### src/rtl/mem_input_writer.sv
// Turns touchscreen entries (address, then data) into handshaked write transactions
// on the debug write port, with optional address auto-increment for burst loading.
module mem_input_writer #(
    parameter int ADDR_W     = 5,
    parameter int DATA_W     = 32,
    parameter bit AUTO_INC   = 1'b1,
    parameter int WR_TIMEOUT = 255
) (
    input  logic              clk,
    input  logic              reset,
    input  logic              input_valid,
    input  logic [DATA_W-1:0] input_value,
    output logic              wr_en,
    output logic [ADDR_W-1:0] wr_addr,
    output logic [DATA_W-1:0] wr_data,
    input  logic              wr_ready,
    output logic [1:0]        phase,
    output logic [ADDR_W-1:0] cur_addr,
    output logic [7:0]        write_count,
    output logic              err_range,
    output logic              err_overrun,
    output logic              err_timeout
);

    localparam int              TMO_W    = (WR_TIMEOUT > 1) ? $clog2(WR_TIMEOUT) : 1;
    localparam logic [TMO_W-1:0] TMO_LAST = TMO_W'(WR_TIMEOUT - 1);

    typedef enum logic [1:0] {
        ST_ADDR  = 2'd0,
        ST_DATA  = 2'd1,
        ST_WRITE = 2'd2
    } state_t;

    state_t            state, state_n;
    logic              input_valid_q;
    logic              accept;
    logic [TMO_W-1:0]  tmo_cnt, tmo_cnt_n;
    logic              wr_en_n;
    logic [ADDR_W-1:0] wr_addr_n, cur_addr_n;
    logic [DATA_W-1:0] wr_data_n;
    logic [7:0]        write_count_n;
    logic              err_range_n, err_overrun_n, err_timeout_n;

    // A held-high input_valid counts as a single entry: only its rising edge is accepted.
    assign accept = input_valid & ~input_valid_q;
    assign phase  = state;

    always_ff @(posedge clk) begin
        if (reset) begin
            state         <= ST_ADDR;
            input_valid_q <= 1'b0;
            tmo_cnt       <= '0;
            wr_en         <= 1'b0;
            wr_addr       <= '0;
            wr_data       <= '0;
            cur_addr      <= '0;
            write_count   <= '0;
            err_range     <= 1'b0;
            err_overrun   <= 1'b0;
            err_timeout   <= 1'b0;
        end else begin
            state         <= state_n;
            input_valid_q <= input_valid;
            tmo_cnt       <= tmo_cnt_n;
            wr_en         <= wr_en_n;
            wr_addr       <= wr_addr_n;
            wr_data       <= wr_data_n;
            cur_addr      <= cur_addr_n;
            write_count   <= write_count_n;
            err_range     <= err_range_n;
            err_overrun   <= err_overrun_n;
            err_timeout   <= err_timeout_n;
        end
    end

    always_comb begin
        state_n       = state;
        tmo_cnt_n     = tmo_cnt;
        wr_en_n       = wr_en;
        wr_addr_n     = wr_addr;
        wr_data_n     = wr_data;
        cur_addr_n    = cur_addr;
        write_count_n = write_count;
        err_range_n   = err_range;
        err_overrun_n = err_overrun;
        err_timeout_n = err_timeout;

        case (state)
            ST_ADDR: begin
                if (accept) begin
                    if ((input_value >> ADDR_W) != '0) begin
                        err_range_n = 1'b1;
                    end else begin
                        cur_addr_n = input_value[ADDR_W-1:0];
                        state_n    = ST_DATA;
                    end
                end
            end
            ST_DATA: begin
                if (accept) begin
                    wr_data_n = input_value;
                    wr_addr_n = cur_addr;
                    wr_en_n   = 1'b1;
                    tmo_cnt_n = '0;
                    state_n   = ST_WRITE;
                end
            end
            ST_WRITE: begin
                // Entries cannot be queued behind an outstanding write; they are dropped and flagged.
                if (accept) begin
                    err_overrun_n = 1'b1;
                end
                if (wr_en && wr_ready) begin
                    wr_en_n       = 1'b0;
                    write_count_n = write_count + 8'd1;
                    if (AUTO_INC) begin
                        cur_addr_n = cur_addr + ADDR_W'(1);
                        state_n    = ST_DATA;
                    end else begin
                        state_n    = ST_ADDR;
                    end
                end else if (tmo_cnt == TMO_LAST) begin
                    wr_en_n       = 1'b0;
                    err_timeout_n = 1'b1;
                    state_n       = ST_ADDR;
                end else begin
                    tmo_cnt_n = tmo_cnt + TMO_W'(1);
                end
            end
            default: begin
                wr_en_n = 1'b0;
                state_n = ST_ADDR;
            end
        endcase
    end

endmodule

### config.mk
export PLATFORM = asap7
export DESIGN_NAME = mem_input_writer
export DESIGN_NICKNAME = d
export VERILOG_FILES = /design/src/rtl/mem_input_writer.sv
export SDC_FILE = /design/constraint.sdc
export NUM_CORES = 1
export LEC_CHECK = 0
export BUFFER_PORTS_ARGS = -buffer_cell BUFx2_ASAP7_75t_R
export CAP_MARGIN = 30
export CELL_PAD_IN_SITES_DETAIL_PLACEMENT = 1
export CELL_PAD_IN_SITES_GLOBAL_PLACEMENT = 2
export CORE_AREA = 2 2 13.7 13.9
export CORNER = TC
export DETAILED_ROUTE_END_ITERATION = 7
export DIE_AREA = 0 0 15.7 15.9
export GPL_ROUTABILITY_DRIVEN = 1
export GPL_TIMING_DRIVEN = 0
export HOLD_SLACK_MARGIN = 3.0
export PLACE_DENSITY_LB_ADDON = 0.12
export SLEW_MARGIN = 10
export SYNTH_ARGS = -nofsm -noshare
export SYNTH_HDL_FRONTEND = slang
export SYNTH_SLANG_ARGS = --single-unit
### constraint.sdc
# times in ps, capacitances in fF
create_clock -name clk -period 375 [get_ports clk]
set_clock_uncertainty 15 [all_clocks]
set_input_delay 56.25 -clock clk [delete_from_list [all_inputs] [get_ports clk]]
set_output_delay 56.25 -clock clk [all_outputs]
set_load 2 [all_outputs]
Word-level counts from Yosys, hierarchy flattened
Cells that the tools add are included.
Operators by class
  add/sub/neg operators: 3
  equal/unequal tests: 10
  mux-type cells: 18
  bitwise gates (word level): 4
  reductions and logical operators: 14
Operators by type and width (number)
  nonzero test 32 bit: 1
  two-way mux 8 bit: 3
  adder 8 x 1 -> 8 bit, second input constant: 2
  one-hot mux 8 bit (2 select lines): 1
  two-way mux 5 bit: 3
  != test 2 bit, second input constant: 6
  AND reduction 4 bit: 3
  two-way mux 2 bit: 5
  one-hot mux 5 bit (2 select lines): 1
  AND reduction 3 bit: 3
  == test 8 bit, second input constant: 1
  one-hot mux 2 bit (3 select lines): 1
  AND reduction 2 bit: 3
  adder 5 x 1 -> 5 bit, second input constant: 1
  nonzero test 2 bit: 2
  two-way mux 1 bit: 3
  != test 3 bit, second input constant: 1
  NOT 1 bit: 3
  one-hot mux 1 bit (3 select lines): 1
  == test 2 x 1 -> 1 bit, second input constant: 1
  == test 2 bit, second input constant: 1
  logical NOT 2 bit: 1
  bitwise AND 1 bit: 1
  logical AND 1 bit: 1
Word-level totals
  register bits after elaboration: 65
  input bits: 36
  output and inout bits: 56

Longest topological paths before layout
Gate-level depths: netlist of run 1.
  word-level depth: 4
  depth in mapped cells: 7
  depth with buffers taken out: 5

Worst setup path after synthesis of run 1
No wires, ideal clock.
  kind: register -> register
  start point: register state[0] (netlist: phase[0])
  end point: register write_count[7]
  setup time: 21.6 ps
  arrival time: 246.5 ps
  data required time: 338.4 ps
  slack: 91.9 ps
  cell stages (with the launch flop): 7
  buffers on the path: 1
  clock period less this slack: 283.1 ps
  path through: DFFHQNx1 -> BUFx12f -> INVx6 -> OR5x1 -> OR4x1 -> OR3x1 -> AOI21x1
Between the ends
  longest elaborated chain between the ends: 2
Ends and longest elaborated chain
  from (decl): line 34  | state_t state, state_n;
  from (signal assigned): line 62  | state <= state_n;
  == test 2 bit: line 88  | case (state)
  AND reduction 2 bit (no line)
  to (signal assigned): line 69  | write_count <= write_count_n;
  to (decl): line 19  | output logic [7:0] write_count,
Every way passes these cells.
A chain may end at the register's enable or synchronous reset.

Final worst setup path of run 1
  start point: register state[1] (netlist: phase[1])
  end point: register wr_data[8]
Between the ends
  longest elaborated chain between the ends: 2
Ends and longest elaborated chain
  == test 2 x 1 -> 1 bit: line 88
  AND reduction 2 bit (no line)
  to (signal assigned): line 67  | wr_data <= wr_data_n;
  to (decl): line 15  | output logic [DATA_W-1:0] wr_data,
Every way passes these cells.

==> results of run 1 <==
-- through the flow --
step	std cells	utilization	total power, µW	setup slack, ps
floorplan	354	-	220	91.9
global placement	531	0.396	231	70.0
detailed placement	531	0.396	231	69.9
CTS	548	0.411	391	64.9
global route	548	0.411	399	52.2
finish	548	0.411	386	65.5
-- critical path, cell delays in order, from the launching register on --
cell	delay, ps
DFFHQNx1	78
INVx3	27
OR3x1	34
BUFx2	30
BUFx3	35
BUFx2	40
OA211x2	39
-- final timing paths --
check                  startpoint        endpoint  slack [ps]  cells past startpoint
hold / removal    input_value[15]     wr_data[15]           9                      2
setup reg to reg         phase[1]      wr_data[8]          66                      6
setup / recovery         phase[1]      wr_data[8]          66                      6
hold reg to reg    write_count[7]  write_count[7]          52                      3
-- cell usage after synthesis (all sizes together) --
master and n:
NOR3 3, AND3 15, XNOR2 4, OR3 18
OR2 12, OR5 1, AND5 1, BUF 18
XOR2 1, OA211 45, AO32 4, OA21 4
AO21 9, OR4 12, INV 62, DFFHQN 65
AND2 11, OAI21 5, AND4 7, NAND2 42
NOR2 12, AOI21 3
-- layer usage --
layer  wire (µm)  GRT usage  vias up  share of wire
M7             0          0        -              0
M6             0          0        0              0
M5            55     0.0265        0          0.048
M4            97     0.0288       59          0.084
M3           505      0.105      171           0.44
M2           497      0.124     1851           0.43
M1             -          -     1392              -
-- kinds of logic (layout without fill, tap and decap cells) --
logic type | count (synthesis) | after routing | synth area share
AND/OR/NAND/NOR | 134 | 134 | 0.278
buffers and inverters | 80 | 188 | 0.0979
flip-flops | 65 | 65 | 0.429
AO/OA/AOI/OAI | 70 | 70 | 0.177
XOR/XNOR | 5 | 5 | 0.0185
-- placed cells by master, fill, tap and decap left out, types with 12 or more instances in the layout --
cell type    n
BUFx2      110
DFFHQNx1    65
INVx1       60
OA211x2     45
NAND2x1     42
OR3x1       18
AND3x1      15
OR2x2       12
NOR2x1      12
OR4x1       12
-- cell type report --
class                      count  area [µm²]  area share
buffer                        18        1.52      0.0274
clock buffer                  16        1.91      0.0345
inverter                      62        2.81      0.0508
multi-input combinational    209        20.9       0.378
sequential                    65        19.0       0.342
tap                           86        2.51      0.0453
timing repair buffer          92        6.71       0.121
-- power breakdown --
part           switching (µW)  leakage (µW)  internal, µW
logic                    9.25        0.0397          8.04
clock network            73.3       0.00240          91.1
registers               0.257        0.0142           204
total                    82.8        0.0563           304
-- flip-flops by register name, summed over array words and instances (netlist names) --
| name | cells |
|---|---|
| cur_addr | 5 |
| wr_en | 1 |
| err_range | 1 |
| input_valid_q | 1 |
| wr_addr | 5 |
| tmo_cnt | 8 |
| err_overrun | 1 |
| wr_data | 32 |
| phase | 2 |
| write_count | 8 |
| err_timeout | 1 |
==> flow_summary.toml, run 1 <==
[outcome]
status = "completed"

[timing]
min_period_ps = 309
period_share = 0.825
fin_setup_tns_ps = 0
fmax_ghz = 3.23
slew_headroom = 0.716
finalHoldViolations = 0
worstMarginPinSlew_ps = 90.7
drv_slew = 0
rsz0062_at_grt = "no"
setup_viol = 0
fin_hold_ws_ps = 9.14

[setup_path]
required_ps = 417
start_kind = "register"
arrival_ps = 352
worstSetupPathType = "reg -> reg"
end_kind = "register"
crit_fanout = 10

[yosys]
synth_warnings = 1
syn_avg_cell_area_um2 = 0.125
synth-seq-cells = 65
ys_seq_area_frac = 0.429
synth.distinct_cells = 27
syn-cell-area_um2 = 44.2
syn-num-nets = 390
syn_inst = 354
post-synth-top-area-cell = "DFFHQNx1"
synth.area.top_cells = "DFFHQNx1 43%, OA211x2 12%, NAND2x1 8.3%, INVx1 5.9%, OR3x1 3.6%"
synth_top_area_frac = 0.429

[grt]
grt_util_all_layers = 0.0577
grt_pass1_wl_um = 1790
grt_pass1_vias = 3383
gr-total-overflow = 0
grt_max_degree = 11

[power]
p_leak_uw = 0.0563
vdd_drop_max_mv = 2.36
p_per_area_nw_per_um2 = 6980

[placed_design]
port_buffers = 91
place_congestion = 0.543
place_area_um2 = 53.4
dp.final_hpwl_um = 908

[clock_tree]
holdBufCountCts = 1
htreeDepth = 3
cts_buffers = 9
clkLatencyLatePin_ps = 63
cts_root_buf = "BUFx4"
cts_tree = "built"
cts_sinks = 65
cts_setup_buffers = 0
cts_max_path_buffers = 2
cts.clk_slew.worst_paths_ps = 22
cts_resized = 0

[floorplanning]
rows = 43
dieArea_um2 = 250
core-area_um2 = 135
die_w_um = 15.7
io_pins = 92
start_util = 0.328
fp.dieH_um = 15.9

[route]
vias_per_cell = 6.34
vias = 3473
drt_wl_total_um = 1160
wl_per_cell_um = 2.11
ant_nets = 0
drt_iter0_markers = 103
route.detailed.drc = 0
dr.pass1.iters = 4

[cells_and_area]
nFillCells = 927
finalNetCount = 493
n_antenna_cell = 0
final_cell_area_um2 = 55.3
area_growth_pct = 25.2
drive_gt1_frac = 0.442

[flow_run]
max_cap_violations = 0

[worst_hold_path]
holdCritPathClass = "in -> reg"
No activity file was read; power rests on OpenSTA's default activity.
==> run 2: changes to the inputs <==
==> constraint.sdc (replaced) <==
# times in ps, capacitances in fF
create_clock -name clk -period 300 [get_ports clk]
set_clock_uncertainty 15 [all_clocks]
set_input_delay 45 -clock clk [delete_from_list [all_inputs] [get_ports clk]]
set_output_delay 45 -clock clk [all_outputs]
set_load 2 [all_outputs]
==> run 2 against run 1 <==
  * Routed wire length increased by 3.8%
  * Design area increased by 4.5%
  * Clock power increased by 26%
  * Core utilization increased by 1.8 points
  * Sequential share of layout area decreased by 1.5 points
  * Maximum frequency increased by 7.9%
  * Sequential power increased by 25%
  * Combinational power increased by 60%
  * Critical path depth unchanged
  * Worst hold slack improved by 0.55 ps
  * First-iteration DRC count decreased by 11%
  * Via count increased by 3.7%
==> flow_summary.toml, run 2 (synthesized netlist as in run 1, its figures left out) <==
[route]
vias = 3601
drt_wl_total_um = 1200
vias_per_cell = 6.21
ant_nets = 0
route.detailed.drc = 0
wl_per_cell_um = 2.07
dr.pass1.iters = 4
drt_iter0_markers = 92

[placed_design]
detailedPlace.worstSlack_ps = -5.07
place_congestion = 0.543
place_area_um2 = 53.4
dp.final_hpwl_um = 908
port_buffers = 91

[timing]
slew_headroom = 0.794
setup_ws_ps = 13.1
rsz0062_at_grt = "no"
setup_viol = 0
min_period_ps = 287
drv_slew = 0
worstMarginPinSlew_ps = 66.0
fmax_ghz = 3.49
finalHoldViolations = 0
fin_hold_ws_ps = 9.70
period_share = 0.956

[cells_and_area]
n_antenna_cell = 0
finalNetCount = 525
final_cell_area_um2 = 57.8
layout_commonest_cell = "BUFx2"
top_register = "wr_data"
final_cell_mix = "136 x BUFx2, 64 x DFFHQNx1, 60 x INVx1, 45 x OA211x2, 42 x NAND2x1"
area_growth_pct = 30.8
largest_register_ffs = 32
drive_gt1_frac = 0.480
top_regs = "wr_data (32), tmo_cnt (8), write_count (8)"

[power]
vdd_drop_max_mv = 2.94
p_leak_uw = 0.0595
p_per_area_nw_per_um2 = 8460

[floorplanning]
core-area_um2 = 135
rows = 43
io_pins = 92
fp.dieH_um = 15.9
dieArea_um2 = 250
die_w_um = 15.7
start_util = 0.328

[grt]
grt_util_all_layers = 0.0596
grt_max_degree = 11
grt_pass1_vias = 3543
use_m3 = 0.112
grt_pass1_wl_um = 1850
grt_use_m2 = 0.122
m4_usage = 0.0303
grt-busiest-layer = "M2"
gr-total-overflow = 0

[setup_path]
start_kind = "register"
required_ps = 337
crit_fanout = 10
worstSetupPathType = "reg -> reg"
arrival_ps = 324
end_kind = "register"

[clock_tree]
cts_max_path_buffers = 2
cts_root_buf = "BUFx4"
cts_sinks = 65
cts_buffers = 9
htreeDepth = 3
cts_tree = "built"
cts.clk_slew.worst_paths_ps = 22
clkLatencyLatePin_ps = 63

[outcome]
status = "completed"

[worst_hold_path]
holdCritPathClass = "in -> reg"

[flow_run]
max_cap_violations = 0
-- run 2: cell count changes in the layout (fill, tap and decap cells not counted), sizes merged --
| cell | before | now |
|---|---|---|
| BUF | 126 | 158 |
-- run 2: stage by stage --
step | std cells | TNS, ps | utilization | total power [µW]
after detailed placement | 531 | -38.1 | 0.396 | 288
after floorplan | 354 | 0 | - | 275
after CTS | 575 | 0 | 0.425 | 494
after global placement | 531 | -37.3 | 0.396 | 288
final | 580 | 0 | 0.429 | 489
after global routing | 580 | 0 | 0.429 | 505
-- run 2: final cells by class --
type,count,area (µm²)
tap,86,2.51
buffer,18,1.53
fill,940,77.0
inverter,62,2.81
multi-input combinational,209,20.9
clock buffer,16,1.91
timing repair buffer,124,9.17
sequential,65,19.0
-- run 2: path summary, 6_finish.rpt --
path | from | end | slack [ps] | depth (start not counted)
max | phase[0] | write_count[7] | 13 | 6
min | input_valid | input_valid_q | 10 | 3
max reg2reg | phase[0] | write_count[7] | 13 | 6
min reg2reg | write_count[7] | write_count[7] | 52 | 3
-- run 2: power by group --
group | internal, µW | switching, µW
Combinational | 14.5 | 13.1
Sequential | 255 | 0.321
Clock | 114 | 91.8
-- run 2: metal layers --
| layer | share of wire | wire, µm | up-vias |
|---|---|---|---|
| M7 | 0 | 0 | - |
| M6 | 0 | 0 | 0 |
| M5 | 0.051 | 61 | 0 |
| M4 | 0.088 | 105 | 61 |
| M3 | 0.45 | 537 | 169 |
| M2 | 0.41 | 495 | 1915 |
| M1 | - | - | 1456 |
-- run 2: critical path: stages, from the launching register on --
cell and delay (ps):
DFFHQNx1 62, BUFx12f 25, INVx6 9, OR5x1 59, OR4x1 57, OR3x1 35, AOI21x1 12
-- run 2: what timing repair did --
action,4_1_cts,5_1_grt
endpoints found under the setup margin,30,29
hold buffers,28,0
hold endpoints to repair,28,0
pin swaps,0,2
resized for setup,2,0
cloned,0,0
setup buffers,0,5
